<file path="src/rtl/instruction_fetch_unit.sv">
// Instruction-fetch stage: owns the PC, drives the instruction-memory read
// port and presents {PC+1, instruction, valid} to the IF/ID latch. Handles
// downstream stall, taken branch/jump redirect (flush) and HLT, and counts
// instructions accepted by the downstream stage.
//
// Ports:
//   clk, reset_n                   clock / async active-low reset
//   i_readM, i_address             instruction-memory read request / address (= pc)
//   i_data, i_inputReady           instruction-memory read data / completion
//   stall                          downstream cannot accept this cycle
//   redirect, redirect_pc          taken branch/jump: flush and refetch at target
//   halt                           HLT decoded: stop fetching until reset
//   if_pc, if_instruction, if_valid  IF/ID payload (PC+1, instruction, valid)
//   fetch_count                    accepted instructions, wraps at 2^WORD_SIZE
module instruction_fetch_unit #(
  parameter int unsigned          WORD_SIZE = 16,
  parameter logic [WORD_SIZE-1:0] RESET_PC  = '0,
  parameter logic [WORD_SIZE-1:0] BUBBLE    = '0
) (
  input  logic                 clk,
  input  logic                 reset_n,
  output logic                 i_readM,
  output logic [WORD_SIZE-1:0] i_address,
  input  logic [WORD_SIZE-1:0] i_data,
  input  logic                 i_inputReady,
  input  logic                 stall,
  input  logic                 redirect,
  input  logic [WORD_SIZE-1:0] redirect_pc,
  input  logic                 halt,
  output logic [WORD_SIZE-1:0] if_pc,
  output logic [WORD_SIZE-1:0] if_instruction,
  output logic                 if_valid,
  output logic [WORD_SIZE-1:0] fetch_count
);

  typedef enum logic [2:0] {
    S_IDLE,
    S_FETCH,
    S_BLOCKED,
    S_FLUSH,
    S_HALT
  } state_t;

  state_t               state;
  logic [WORD_SIZE-1:0] pc;
  logic [WORD_SIZE-1:0] pc_inc;
  logic                 accept;
  logic                 slot_free;
  logic                 redirect_hit;
  logic                 halt_hit;

  // The memory address is the PC register itself, so it is held for free
  // while a read is blocked.
  assign i_address    = pc;
  assign pc_inc       = pc + WORD_SIZE'(1);
  assign accept       = if_valid && !stall;
  assign slot_free    = !if_valid || !stall;
  // HALT is terminal: only reset leaves it, so a redirect there is ignored.
  assign redirect_hit = redirect && (state != S_IDLE) && (state != S_HALT);
  assign halt_hit     = (halt && (state != S_IDLE)) || (state == S_HALT);

  // Fetch FSM with registered read request and IF/ID payload.
  always_ff @(posedge clk or negedge reset_n) begin
    if (!reset_n) begin
      state          <= S_IDLE;
      pc             <= RESET_PC;
      i_readM        <= 1'b0;
      if_pc          <= '0;
      if_instruction <= BUBBLE;
      if_valid       <= 1'b0;
      fetch_count    <= '0;
    end else begin
      if (accept) begin
        fetch_count <= fetch_count + WORD_SIZE'(1);
      end

      if (redirect_hit) begin
        // Same-edge read data is wrong-path and is dropped.
        state          <= S_FLUSH;
        pc             <= redirect_pc;
        i_readM        <= 1'b0;
        if_valid       <= 1'b0;
        if_instruction <= BUBBLE;
      end else if (halt_hit) begin
        // Keep the held instruction until downstream takes it, then go empty.
        state   <= S_HALT;
        i_readM <= 1'b0;
        if (accept) begin
          if_valid       <= 1'b0;
          if_instruction <= BUBBLE;
        end
      end else begin
        case (state)
          S_IDLE: begin
            state   <= S_FETCH;
            i_readM <= 1'b1;
          end
          S_FETCH: begin
            if (i_inputReady) begin
              if (slot_free) begin
                if_instruction <= i_data;
                if_pc          <= pc_inc;
                if_valid       <= 1'b1;
                pc             <= pc_inc;
              end else begin
                state <= S_BLOCKED;
              end
            end else if (slot_free) begin
              if_valid       <= 1'b0;
              if_instruction <= BUBBLE;
            end
          end
          S_BLOCKED: begin
            // Address has not moved, so memory is still presenting the data.
            if (!stall) begin
              state          <= S_FETCH;
              if_instruction <= i_data;
              if_pc          <= pc_inc;
              if_valid       <= 1'b1;
              pc             <= pc_inc;
            end
          end
          S_FLUSH: begin
            state   <= S_FETCH;
            i_readM <= 1'b1;
          end
          default: begin
            state   <= S_HALT;
            i_readM <= 1'b0;
          end
        endcase
      end
    end
  end

endmodule

</file>
<file path="config.mk">
export PLATFORM = ihp-sg13g2
export DESIGN_NAME = instruction_fetch_unit
export DESIGN_NICKNAME = d
export VERILOG_FILES = /design/src/rtl/instruction_fetch_unit.sv
export SDC_FILE = /design/constraint.sdc
export NUM_CORES = 1
export LEC_CHECK = 0
export BUFFER_PORTS_ARGS = -buffer_cell sg13g2_buf_2
export CAP_MARGIN = 20
export CELL_PAD_IN_SITES_DETAIL_PLACEMENT = 1
export CELL_PAD_IN_SITES_GLOBAL_PLACEMENT = 1
export CORE_ASPECT_RATIO = 1.5
export CORE_UTILIZATION = 42
export CTS_CLUSTER_DIAMETER = 80
export DETAILED_ROUTE_END_ITERATION = 8
export PLACE_DENSITY_LB_ADDON = 0.3
export SYNTH_ARGS = -nofsm -noshare
export SYNTH_HDL_FRONTEND = slang
export SYNTH_SLANG_ARGS = --single-unit
</file>
<file path="constraint.sdc">
create_clock -name clk -period 1.6 [get_ports clk]
set_input_delay 0.16 -clock clk [delete_from_list [all_inputs] [get_ports clk]]
set_output_delay 0.16 -clock clk [all_outputs]
set_load 0.02 [all_outputs]
</file>
<file path="ihp-sg13g2_excerpts/config.mk">
# Some lines of ihp-sg13g2/config.mk
# A value set with ?= is a default, which the design's own settings replace.
export DONT_USE_CELLS += \
sg13g2_lgcp_1 \
sg13g2_sighold \
sg13g2_slgcp_1 \
sg13g2_dfrbp_2
export MIN_ROUTING_LAYER    ?= Metal2
export MAX_ROUTING_LAYER    ?= Metal5
</file>
<file path="ihp-sg13g2_excerpts/tech.lef">
# Some lines of ihp-sg13g2/lef/sg13g2_tech.lef
LAYER Metal2
  TYPE ROUTING ;
  DIRECTION VERTICAL ;
  PITCH 0.48 ;
  WIDTH 0.20 ;
END Metal2
LAYER Metal3
  TYPE ROUTING ;
  DIRECTION HORIZONTAL ;
  PITCH 0.42 ;
  WIDTH 0.20 ;
END Metal3
LAYER Metal4
  TYPE ROUTING ;
  DIRECTION VERTICAL ;
  PITCH 0.48 ;
  WIDTH 0.20 ;
END Metal4
LAYER Metal5
  TYPE ROUTING ;
  DIRECTION HORIZONTAL ;
  PITCH 0.42 ;
  WIDTH 0.20 ;
END Metal5
# Some lines of ihp-sg13g2/lef/sg13g2_stdcell.lef
SITE CoreSite
  CLASS CORE ;
  SIZE 0.48 BY 3.78 ;
END CoreSite
</file>
<file path="ihp-sg13g2_excerpts/setRC.tcl">
# Some lines of ihp-sg13g2/setRC.tcl
# Resistance in kohm and capacitance in pF, per um of wire. Final timing uses extracted values instead.
set_layer_rc -layer Metal2 -resistance 2.53519E-03 -capacitance 1.69121E-04
set_layer_rc -layer Metal3 -resistance 1.54329E-03 -capacitance 1.82832E-04
set_layer_rc -layer Metal4 -resistance 6.31424E-04 -capacitance 1.66454E-04
set_layer_rc -layer Metal5 -resistance 6.84051E-04 -capacitance 8.57431E-05
set_wire_rc -signal -resistance 2.07259E-03 -capacitance 1.73072E-04
set_wire_rc -clock -resistance 2.48603E-03 -capacitance 1.44812E-04
</file>
<file path="ihp-sg13g2_excerpts/cells.lib">
/* Parts of the Liberty data used for synthesis and timing (excerpt, values as in the source). It
   holds, for a selection of cell families, the type with the most total area after synthesis of the
   first run. Some cells of the worst setup path after layout of the first run are included. Delay
   tables are given for some arcs of that path. Of an arc's conditions, only those that set its
   delay on the path are kept. The other tables are samples, cut to their first index points. Other
   cells, attributes and tables are omitted. */
/* ihp-sg13g2/lib/sg13g2_stdcell_typ_1p20V_25C.lib */
library (sg13g2_stdcell_typ_1p20V_25C) {
  delay_model : table_lookup;
  capacitive_load_unit (1,pf);
  leakage_power_unit : "1pW";
  time_unit : "1ns";
  voltage_unit : "1V";
  nom_temperature : 25;
  nom_voltage : 1.2;
  operating_conditions (sg13g2_stdcell_typ_1p20V_25C) {
    process : 1;
    temperature : 25;
    voltage : 1.2;
  }
  power_lut_template (POWER_7x7ds1) {
    variable_1 : input_transition_time;
    variable_2 : total_output_net_capacitance;
  }
  lu_table_template (TIMING_DELAY_7x7ds1) {
    variable_1 : input_net_transition;
    variable_2 : total_output_net_capacitance;
  }
  power_lut_template (passive_POWER_7x1ds1) {
    variable_1 : input_transition_time;
  }
  cell (sg13g2_dfrbpq_1) {
    area : 48.9888;
    cell_leakage_power : 510.516;
    pin (Q) {
      direction : "output";
      function : "IQ";
    }
    pin (CLK) {
      direction : "input";
      capacitance : 0.00276968;
      rise_capacitance : 0.00296935;
      fall_capacitance : 0.00253673;
      internal_power () {
        rise_power (passive_POWER_7x1ds1) {
          index_1 ("0.0186, 0.0966, 0.174");
          values ( \
            "0.0110468, 0.0106605, 0.0106869" \
          );
        }
      }
    }
    pin (D) {
      direction : "input";
      capacitance : 0.00141962;
      rise_capacitance : 0.00140953;
      fall_capacitance : 0.00142972;
    }
    pin (RESET_B) {
      direction : "input";
      capacitance : 0.00508666;
      rise_capacitance : 0.00509659;
      fall_capacitance : 0.00507838;
    }
    ff (IQ,IQN) {
      clear : "RESET_B'";
      clocked_on : "CLK";
      next_state : "D";
    }
  }
  cell (sg13g2_inv_1) {
    area : 5.4432;
    cell_leakage_power : 63.0032;
    pin (Y) {
      direction : "output";
      function : "!(A)";
    }
    pin (A) {
      direction : "input";
      capacitance : 0.00286745;
      rise_capacitance : 0.0029192;
      fall_capacitance : 0.00281571;
    }
  }
  cell (sg13g2_mux2_1) {
    area : 18.144;
    pin (X) {
      direction : "output";
      function : "(!S*A0)+(S*A1)";
      timing () {
        related_pin : "S";
        timing_sense : negative_unate;
        timing_type : combinational;
        when : "(A0 * !A1)";
        cell_fall (TIMING_DELAY_7x7ds1) {
          index_1 ("0.0186, 0.0966, 0.174, 0.3294, 0.6408, 1.263, 2.5074");
          index_2 ("0.001, 0.0234, 0.039, 0.0648, 0.108, 0.18, 0.3");
          values ( \
            "0.138607, 0.204684, 0.240811, 0.299048, 0.395457, 0.555442, 0.821987", \
            "0.171992, 0.237997, 0.274246, 0.332492, 0.428918, 0.58914, 0.855724", \
            "0.193266, 0.259153, 0.295551, 0.353757, 0.450214, 0.610351, 0.876965", \
            "0.223782, 0.289763, 0.326061, 0.384371, 0.480781, 0.640974, 0.90745", \
            "0.268417, 0.334422, 0.370815, 0.429111, 0.525507, 0.685743, 0.952196", \
            "0.330238, 0.396961, 0.433315, 0.491585, 0.588106, 0.748273, 1.01484", \
            "0.412935, 0.481315, 0.517845, 0.576458, 0.672935, 0.833431, 1.0999" \
          );
        }
      }
    }
    pin (A0) {
      direction : "input";
      capacitance : 0.00278055;
      rise_capacitance : 0.00282301;
      fall_capacitance : 0.00273808;
    }
    pin (A1) {
      direction : "input";
      capacitance : 0.00288461;
      rise_capacitance : 0.0029269;
      fall_capacitance : 0.00284232;
    }
    pin (S) {
      direction : "input";
      capacitance : 0.00505031;
      rise_capacitance : 0.00509659;
      fall_capacitance : 0.00500403;
    }
  }
  cell (sg13g2_nand2_1) {
    area : 7.2576;
    cell_leakage_power : 81.2456;
    pin (Y) {
      direction : "output";
      function : "!(A*B)";
    }
    pin (A) {
      direction : "input";
      capacitance : 0.00288593;
      rise_capacitance : 0.00292764;
      fall_capacitance : 0.00284422;
    }
    pin (B) {
      direction : "input";
      capacitance : 0.00297812;
      rise_capacitance : 0.00309603;
      fall_capacitance : 0.0028602;
    }
  }
  cell (sg13g2_o21ai_1) {
    area : 9.072;
    cell_leakage_power : 126.64;
    pin (Y) {
      direction : "output";
      function : "!((A1+A2)*B1)";
      timing () {
        related_pin : "A2";
        timing_sense : negative_unate;
        timing_type : combinational;
        cell_rise (TIMING_DELAY_7x7ds1) {
          index_1 ("0.0186, 0.0966, 0.174, 0.3294, 0.6408, 1.263, 2.5074");
          index_2 ("0.001, 0.0234, 0.039, 0.0648, 0.108, 0.18, 0.3");
          values ( \
            "0.0584838, 0.216364, 0.323736, 0.501108, 0.797254, 1.29094, 2.11355", \
            "0.0878974, 0.251992, 0.359716, 0.537206, 0.834034, 1.32767, 2.1505", \
            "0.108542, 0.286795, 0.394957, 0.572486, 0.869307, 1.3633, 2.186", \
            "0.138326, 0.351492, 0.466028, 0.646014, 0.942668, 1.43697, 2.25916", \
            "0.182284, 0.454787, 0.590403, 0.787454, 1.09313, 1.58775, 2.4096", \
            "0.246029, 0.602823, 0.773941, 1.01491, 1.36082, 1.8818, 2.7062", \
            "0.341258, 0.812032, 1.03885, 1.34698, 1.78162, 2.39048, 3.28783" \
          );
        }
      }
    }
    pin (A1) {
      direction : "input";
      capacitance : 0.00337155;
      rise_capacitance : 0.00346418;
      fall_capacitance : 0.00327892;
    }
    pin (A2) {
      direction : "input";
      capacitance : 0.0033406;
      rise_capacitance : 0.00352754;
      fall_capacitance : 0.00315366;
    }
    pin (B1) {
      direction : "input";
      capacitance : 0.00320963;
      rise_capacitance : 0.00329962;
      fall_capacitance : 0.00311964;
    }
  }
  cell (sg13g2_xnor2_1) {
    area : 14.5152;
    cell_leakage_power : 194.767;
    pin (Y) {
      direction : "output";
      function : "!(A^B)";
      internal_power () {
        related_pin : "B";
        rise_power (POWER_7x7ds1) {
          index_1 ("0.0186, 0.0966");
          index_2 ("0.001, 0.0234, 0.039");
          values ( \
            "0.00795466, 0.0079216, 0.00774113", \
            "0.00761747, 0.00777512, 0.00773681" \
          );
        }
      }
    }
    pin (A) {
      direction : "input";
      capacitance : 0.00562179;
      rise_capacitance : 0.00565498;
      fall_capacitance : 0.0055886;
    }
    pin (B) {
      direction : "input";
      capacitance : 0.00508831;
      rise_capacitance : 0.00510961;
      fall_capacitance : 0.00506701;
    }
  }
}
</file>
=== Yosys cells after proc, flatten, opt, wreduce, memory -nomap -nowiden ===
Cells that the tools add are included.
W data, S select, Z words.

* Register bits after elaboration: 69
* Input port bits: 38
* Output and inout port bits: 66
* Word-level logic and storage cells: 79

* $add $sub $neg: 2
* Eq/ne operators: 18
* Muxes and demuxes: 31
* Bitwise operators: 2
* Reductions and logical operators: 19

{| class="wikitable"
|+ Operators by type and width
! kind !! number
|-
| $mux W16 || 12
|-
| $pmux W16 S2 || 2
|-
| $add A16 B1 Y16 const B || 2
|-
| $ne A4 B4 Y1 const B || 4
|-
| $mux W3 || 5
|-
| $ne A3 B3 Y1 const B || 5
|-
| $mux W1 || 9
|-
| $pmux W3 S3 || 1
|-
| $ne A2 B2 Y1 const B || 4
|-
| $eq A3 B2 Y1 const B || 2
|-
| $reduce_and A6 Y1 || 1
|-
| $reduce_bool A3 Y1 || 2
|-
| $reduce_and A5 Y1 || 1
|-
| $logic_and A1 B1 Y1 || 4
|-
| $pmux W1 S2 || 2
|-
| $reduce_and A4 Y1 || 1
|-
| $reduce_bool A4 Y1 || 1
|-
| $reduce_or A2 Y1 || 2
|-
| $eq A3 B1 Y1 const B || 1
|-
| $eq A3 B3 Y1 const B || 1
|-
| $logic_not A3 Y1 || 1
|-
| $ne A3 B1 Y1 const B || 1
|-
| $reduce_and A3 Y1 || 1
|-
| $logic_not A1 Y1 || 2
|-
| other kinds (3) || 5
|}

=== Longest topological paths before layout ===
Gate-level depths: netlist of the first run.

* Word-level depth: 7
* Mapped depth: 9
* Mapped depth without buffers: 5

=== Worst setup path before layout of the first run ===
No wires, ideal clock.

* Path kind: flip-flop to flip-flop
* From: register pc[2], in the netlist i_address[2]
* To: register pc[11], in the netlist i_address[11]
* Library setup time: 0.128 ns
* Arrival: 1.084 ns
* Data required time: 1.472 ns
* Slack: 0.387 ns
* Cell stages (with the launch flop): 7
* Buffers on the path: 1
* Period minus slack after synthesis: 1.213 ns
* Cells stage by stage: dfrbpq_1 -> nand4_1 -> buf_4 -> nor4_1 -> nand4_1 -> xor2_1 -> o21ai_1

* Cells in the longest elaborated chain, start to end: 6
* Elaborated cells between the ends (all ways): 7
* Those cells by class: add/sub (1); mux (6)

{| class="wikitable"
|+ RTL lines
! element !! line !! source
|-
| start, declared || 45 || <nowiki>logic [WORD_SIZE-1:0] pc;</nowiki>
|-
| start signal, assigned || 80 || <nowiki>pc <= redirect_pc;</nowiki>
|-
| start signal, assigned || 104 || <nowiki>pc <= pc_inc;</nowiki>
|-
| start signal, assigned || 120 || <nowiki>pc <= pc_inc;</nowiki>
|-
| $add A16 B1 Y16 * || 55 || <nowiki>assign pc_inc = pc + WORD_SIZE'(1);</nowiki>
|-
| $mux W16 || 100 || <nowiki>if (slot_free) begin</nowiki>
|-
| $mux W16 || 99 || <nowiki>if (i_inputReady) begin</nowiki>
|-
| $pmux W16 S2 * || 93 || <nowiki>case (state)</nowiki>
|-
| $mux W16 * || 84 || <nowiki>end else if (halt_hit) begin</nowiki>
|-
| $mux W16 * || 77 || <nowiki>if (redirect_hit) begin</nowiki>
|}

Every way passes the cells marked *; elsewhere a longest branch is shown, timed or not. The select of a mux whose other input is x is not followed.
A chain may end at the register's enable or synchronous reset.

=== Worst setup path after layout of the first run ===
* From: register state[1]
* To: register if_instruction[15]

* Cells in the longest elaborated chain, start to end: 5
* Elaborated cells between the ends (all ways): 17
* Those cells by class: eq/ne (7); mux (3); reduce/logical (7)

{| class="wikitable"
|+ RTL lines
! element !! line !! source
|-
| start, declared || 44 || <nowiki>state_t state;</nowiki>
|-
| start signal, assigned || 65 || <nowiki>state <= S_IDLE;</nowiki>
|-
| start signal, assigned || 79 || <nowiki>state <= S_FLUSH;</nowiki>
|-
| start signal, assigned || 86 || <nowiki>state <= S_HALT;</nowiki>
|-
| $reduce_bool A3 Y1 || 59, 60 ||
|-
| $logic_and A1 B1 Y1, on equally long branches || 59, 60 ||
|-
| $logic_and A1 B1 Y1 or $logic_or A1 B1 Y1 (tied branches) || 59, 60 ||
|-
| $ne A4 B4 Y1 (no line), or another cell as far along || - ||
|-
| $reduce_and A4 Y1 (no line) or $mux W16 (tied branches) || - ||
|-
| end signal, assigned || 101 || <nowiki>if_instruction <= i_data;</nowiki>
|-
| end signal, assigned || 117 || <nowiki>if_instruction <= i_data;</nowiki>
|-
| end, declared || 31 || <nowiki>output logic [WORD_SIZE-1:0] if_instruction,</nowiki>
|}

Several ways; a longest one is shown, not always the timed one.

=== Cells and area after synthesis of the first run, for the excerpt's cell types ===
{| class="wikitable"
|+ Instances and area
! library cell !! number !! area (sq um)
|-
| dfrbpq_1 || 69 || 3380.2
|-
| xnor2_1 || 29 || 420.9
|-
| o21ai_1 || 46 || 417.3
|-
| nand2_1 || 54 || 391.9
|-
| inv_1 || 22 || 119.8
|-
| mux2_1 || 1 || 18.1
|-
| other types (26) || 137 || 1500.5
|-
| all cells || 358 || 6248.8
|}

=== Slew, load and delay along the final worst setup path of the first run ===
Loads are pin plus wire capacitance. Wire resistance can move a delay away from a plain table lookup.

* Path kind: flip-flop to flip-flop
* Clock arrival at the launching flip-flop: 0.2910 ns

{| class="wikitable"
|+ Arc by arc
! library cell !! pins !! edge in and out !! wire delay to the input (ns) !! input transition (ns) !! fanout !! load (pF) !! cell delay (ns) !! arrival at the output (ns)
|-
| dfrbpq_1 || CLK -> Q || rise -> rise || 0.0000 || 0.0265 || 8 || 0.0312 || 0.2466 || 0.5376
|-
| buf_1 || A -> X || rise -> rise || 0.0003 || 0.1319 || 5 || 0.0263 || 0.1670 || 0.7050
|-
| mux2_1 || S -> X || rise -> fall || 0.0004 || 0.1137 || 1 || 0.0047 || 0.1876 || 0.8930
|-
| a221oi_1 || B1 -> Y || fall -> rise || 0.0000 || 0.0401 || 2 || 0.0178 || 0.2539 || 1.1469
|-
| a21oi_2 || B1 -> Y || rise -> fall || 0.0003 || 0.2791 || 5 || 0.0352 || 0.1551 || 1.3023
|-
| buf_1 || A -> X || fall -> fall || 0.0015 || 0.1289 || 8 || 0.0342 || 0.1752 || 1.4789
|-
| o21ai_1 || A2 -> Y || fall -> rise || 0.0002 || 0.1119 || 1 || 0.0053 || 0.1237 || 1.6028
|}

* Arrival: 1.6029 ns
* Data required time: 1.7575 ns
* Slack: 0.1546 ns

==> results of run 1 <==
==> per-layer routing <==
metal | track usage (%) | wire length [um] | part of all wire (%) | vias up
Metal2 | 22.22 | 8262 | 59 | 1342
Metal3 | 10.81 | 5384 | 39 | 44
Metal4 | 0.1305 | 254 | 1.8 | 0
Metal5 | 0 | 0 | 0 | -
Metal1 | - | - | - | 1564
==> metrics by stage <==
step / setup slack [ns] / hold WS (ns) / area (um^2)
floorplan: 0.3873 / 0.2556 / 6249
global placement: 0.2473 / 0.2711 / 7250
detailed placement: 0.1862 / 0.2780 / 7250
CTS: 0.1787 / 0.01345 / 8060
global route: 0.01059 / 0.006292 / 8060
finish: 0.1546 / 0.02707 / 8060
==> cell type report <==
class | count | area (um^2) | area share [%]
Sequential cell | 69 | 3380 | 41.94
Multi-Input combinational cell | 246 | 2515 | 31.20
Timing Repair Buffer | 142 | 1228 | 15.24
Clock buffer | 17 | 749.3 | 9.298
Inverter | 23 | 127.0 | 1.576
Clock inverter | 11 | 59.88 | 0.7429
==> critical path, cell delays in order (launching register included) <==
cell and delay, ns:
dfrbpq_1 0.25, buf_1 0.17, mux2_1 0.19, a221oi_1 0.25
a21oi_2 0.16, buf_1 0.18, o21ai_1 0.12
==> kinds of logic after synthesis <==
group / synth area share (%)
and+or+nand+nor: 19.69
DFF: 54.09
AOI/OAI and AO/OA: 9.581
xor gates and xnor gates: 10.69
buffers and inverters: 5.662
muxes: 0.2904
==> cells in the final DEF (no fill, tap or decap), types with 2 or more instances in the layout <==
cell and count:
nor4_2 3, nor2_1 15, or2_1 5, buf_16 16, inv_1 33, and4_1 2, nand2b_1 3, nand3b_1 3
xor2_1 17, dfrbpq_1 69, nand3_1 9, and3_1 3, xnor2_1 29, buf_2 105, buf_1 36, a221oi_1 3
and2_1 6, nor4_1 2, a21oi_1 11, o21ai_1 46, nor2b_1 2, nand2_1 54, nand4_1 21, nor3_1 6
==> state kept, by name, indices dropped and copies added (netlist names) <==
| name | flops |
|---|---|
| i_readM | 1 |
| i_address | 16 |
| if_instruction | 16 |
| fetch_count | 16 |
| if_pc | 16 |
| if_valid | 1 |
| state | 3 |
==> report_power, final <==
group	switching (mW)	internal, mW
clock	0.609	1.51
combinational	0.772	0.485
sequential	0.203	2.86
==> worst paths after layout <==
kind	from	end
min in group asynchronous	reset_n	if_pc[10]
max in group asynchronous	reset_n	if_instruction[10]
setup reg to reg	state[1]	if_instruction[15]
hold / removal	i_data[4]	if_instruction[4]
hold reg to reg	if_pc[15]	if_pc[15]
setup / recovery	state[1]	if_instruction[15]
==> impl_results.md, run 1 <==
* CTS tree: done
* Port buffer count at 103
* CTS buffer count at 17
* Slew of the pin with the lowest slew margin at 0.2863 ns
* Post-Synthesis Cells at approximately 360
* Library cells used by synthesis at 32
* Status: finished with violations
* Fin cells at ~510
* Initial DRC count at 184
* Root Buffer: buf_8
* Final hold vios at 0
* Post-synth top area share at 54.09%
* Post-DR wirelength/cell at around 27 um
* Final core occ at around 55%
* Largest net degree at the start of global routing at 17
* Diode count at 0
* Vias per Instance at approximately 5.8
* Number of routed nets with antenna violations at 0
* Top cells by area, synth: dfrbpq_1, xnor2_1, o21ai_1, nand2_1, xor2_1
* Max-cap violation count at 0
* CP max FO at 8
* Die X at roughly 130 um
* Clk buf depth at 2
* Cts-stage hold buffer count at 0
* Die ar. at 0.02482 mm^2
* Clock Latency Late Sink at about 0.3 ns
* Inst Count DP at between 400 and 500
* Final Skew at around 0.0053 ns
* Via count at 2950
* YS warnings at 1
* Avg Inst Size Synth at 17.45 um^2
* Share of layout cells above drive strength 1 at about a quarter
* Die height at 184.4 um
* Placer Congestion at between 0.5 and 0.6
* Maximum clock rate at between 0.6 and 0.7 GHz
* Worst hold-check path type: input port to flip-flop
* WP data arrival at between 1.5 and 2 ns
* Initial antenna violation count at 0
* RSZ-0062 raised after global routing: no
* All-Layer GR Usage at under 10%
* Final worst path period need at around 1.4 ns
* Post-CTS Repair Setup Buffers at 0
* # IOs at 104
* HPWL after detailed placement at between 10000 and 15000 um
* Critical Path Source Type: flip-flop
* Clk slew on worst S/H paths at around 0.030 ns
* Final Cycle Share at around 90%
* DR DRC count at 0
* Total grt overflow at 0
* Rows at 39
* Synthesized area at approximately 0.0062 mm^2
* Starting density of the core at around 43%
* Post-synth top cells: dfrbpq_1, nand2_1, o21ai_1
* Yosys reg bits at 69
* Setup Viol. Count Final at 0
* Hold path cells at 3
* Syn Nets at roughly 400
* WP data required at ~1.8 ns
* Total negative setup slack at 0 ns
* Count leader, synth: dfrbpq_1
* Syn-to-layout area delta at 28.98%
* Core Area at roughly 0.015 mm^2
* Sink Count at 69
* Leakage at ~400 nW
* First-pass iteration count of the detailed router at 4
* Num tapcells at 0
* Nets at approximately 540
* Failing checks: fanout limit
* R2R depth at 6
* Resized cells post-CTS at 0
* Register area share after synthesis at 54.09%
* Fin. max-slew vios at 0
* PD cells at about 800 mW/mm^2
* Ys flop type: dfrbpq_1
* VDD IR max at 6850 uV
* Reg2Reg Setup Slack at between 0.15 and 0.2 ns
* # fillers at 994
* Max-fanout violation count at 1
* Global-route wire length before repair at 21570 um
* Rel. slew slack at between 80% and 90%
* Vias in the first global route at a little over 3000
* Final wirelength at 13900 um
* Synth area leader: dfrbpq_1
* H-tree depth at 4
* CP Class: flip-flop to flip-flop
* Total Power at 6.447 mW
* CP Capture Type: flip-flop
(Power assumes the default switching activity.)
==> inputs of run 2 (changes only) <==
- BUFFER_PORTS_ARGS: -buffer_cell sg13g2_buf_2 -> -buffer_cell sg13g2_buf_1
==> run 2 against run 1 <==
Compared with the run above: the flow still finishes with violations (fanout limit); sequential share of layout area up 0.86 points; total power down 1.4%; die area unchanged; clock skew down 0.0010 ns; first-iteration DRC count down 11%; global-route usage about the same; worst hold slack worse by 0.0033 ns; sequential power about the same.
==> impl_results.md, run 2 (synthesis gave the netlist of run 1 again) <==
* Status: finished with violations
* Failing checks: fanout limit
* CP Capture Type: flip-flop
* Vias per Instance at roughly 5.8
* Nets at around 540
* Worst hold-check path type: input port to flip-flop
* Fin cells at just over 500
* Setup slack after layout at around 0.11 ns
* CTS tree: done
* Root Buffer: buf_8
* HPWL after detailed placement at around 11000 um
* Syn-to-layout area delta at 26.39%
* Clk buf depth at 2
* Fin. max-slew vios at 0
* Num tapcells at 0
* CP Class: flip-flop to flip-flop
* Final Cycle Share at between 90% and 100%
* Delay-heaviest family, CP: buffers and inverters
* Most used cells in the layout excluding fill and tap cells: buf_1, dfrbpq_1, nand2_1, o21ai_1, inv_1
* Via count at 2949
* All-Layer GR Usage at between 7 and 8%
* Global-route wire length before repair at approximately 22000 um
* Maximum clock rate at about 0.67 GHz
* Setup Viol. Count Final at 0
* Die X at between 100 and 150 um
* Diode count at 0
* Post-DR wirelength/cell at 26.86 um
* Most frequent CP cell: o21ai_1
* Total negative setup slack at 0 ns
* CP Buf/Inv Count at 2
* Dpl ws at between 0.08 and 0.09 ns
* Max-cap violation count at 0
* Die height at 184.4 um
* Core Area at 0.01458 mm^2
* Final worst path period need at around 1.5 ns
* Critical Path Source Type: flip-flop
* Max-fanout violation count at 1
* Port buffer count at just over 100
* Final hold vios at 0
* Commonest non-fill, non-tap cell in the layout: buf_1
* Slew of the pin with the lowest slew margin at around 0.40 ns
* # fillers at slightly above 1000
* PD cells at around 800 mW/mm^2
* Vias in the first global route at around 3200
* Inst Count DP at slightly below 500
* Final Skew at 0.004288 ns
* Critical path's largest stage delay at 0.23 ns
* Starting density of the core at a little over two fifths
* Cts-stage hold buffer count at 0
* WP data required at between 1.5 and 2 ns
* H-tree depth at 4
* Initial antenna violation count at 0
* Crit-path cells: nand3b_1 > o21ai_1 > buf_1 > buf_2 > nand4_1 > xor2_1 > o21ai_1
* # IOs at approximately 100
* Post-CTS Repair Setup Buffers at 0
* Sink Count at between 60 and 70
* Placer Congestion at between 0.5 and 0.6
* Initial DRC count at 164
* Resized cells post-CTS at 0
* Final wirelength at approximately 14000 um
* DR DRC count at 0
* Clock Latency Late Sink at 0.29 ns
* Total grt overflow at 0
* Rel. slew slack at between 80% and 90%
* CTS buffer count at 17
* Final core occ at 54.18%
* Hold_ws at around 0.024 ns
* VDD IR max at 5359 uV
* WP data arrival at 1.65 ns
* Leakage at about 400 nW
* RSZ-0062 raised after global routing: no
* Clk slew on worst S/H paths at ~0.030 ns
* Largest net degree at the start of global routing at 17
* Number of routed nets with antenna violations at 0
* Die ar. at between 0.02 and 0.025 mm^2
* Share of layout cells above drive strength 1 at 5.882%
* Rows at 39
* First-pass iteration count of the detailed router at 4
* CP max FO at 8
* Slowest cell on the critical path: dfrbpq_1
run 2: cell types whose count changed in the layout (fill, tap and decap cells not counted):
cell / delta
buf_4: +1
buf_2: -101
buf_1: +102
run 2: worst paths after layout:
check | cells past startpoint | to | start | slack [ns]
worst max-delay path | 7 | i_address[4] | state[1] | 0.11
max in group asynchronous | 3 | fetch_count[7] | reset_n | 0.93
worst min-delay path | 3 | i_address[9] | redirect_pc[9] | 0.02
worst max register to register | 7 | i_address[4] | state[1] | 0.11
min in group asynchronous | 1 | if_pc[10] | reset_n | 0.22
worst min register to register | 2 | if_pc[4] | if_pc[4] | 0.28
run 2: layout make-up:
| type | count | area, um^2 | share of cell area [%] |
|---|---|---|---|
| clock buffers | 17 | 749.3 | 9.488 |
| clock inverters | 11 | 59.88 | 0.7581 |
| inverters | 23 | 127.0 | 1.608 |
| multi-input cells | 246 | 2515 | 31.84 |
| flip-flops and latches | 69 | 3380 | 42.80 |
| repair buffers | 144 | 1067 | 13.51 |
run 2: metal layers:
metal,up-vias,share of wire (%),wire length (um),global-route usage (%)
Metal1,1566,-,-,-
Metal2,1354,60,8157,22.13
Metal3,29,39,5332,10.85
Metal4,0,1.5,208,0.1305
Metal5,-,0,0,0
run 2: through the flow:
stage	power [mW]	instance area (um^2)
after floorplan	3.818	6249
after global placement	4.226	7089
after detailed placement	4.268	7089
after CTS	6.418	7898
after global routing	6.639	7898
final	6.357	7898
run 2: power breakdown:
part | switching, mW | internal, mW
logic | 0.766 | 0.404
registers | 0.198 | 2.86
clock network | 0.610 | 1.51
total | 1.57 | 4.78
run 2: worst reg2reg max path, stage delays in order (launching register included):
cell      delay (ns)
dfrbpq_1        0.23
nand3b_1        0.13
o21ai_1         0.22
buf_1           0.22
buf_2           0.18
nand4_1         0.17
xor2_1          0.14
o21ai_1         0.09
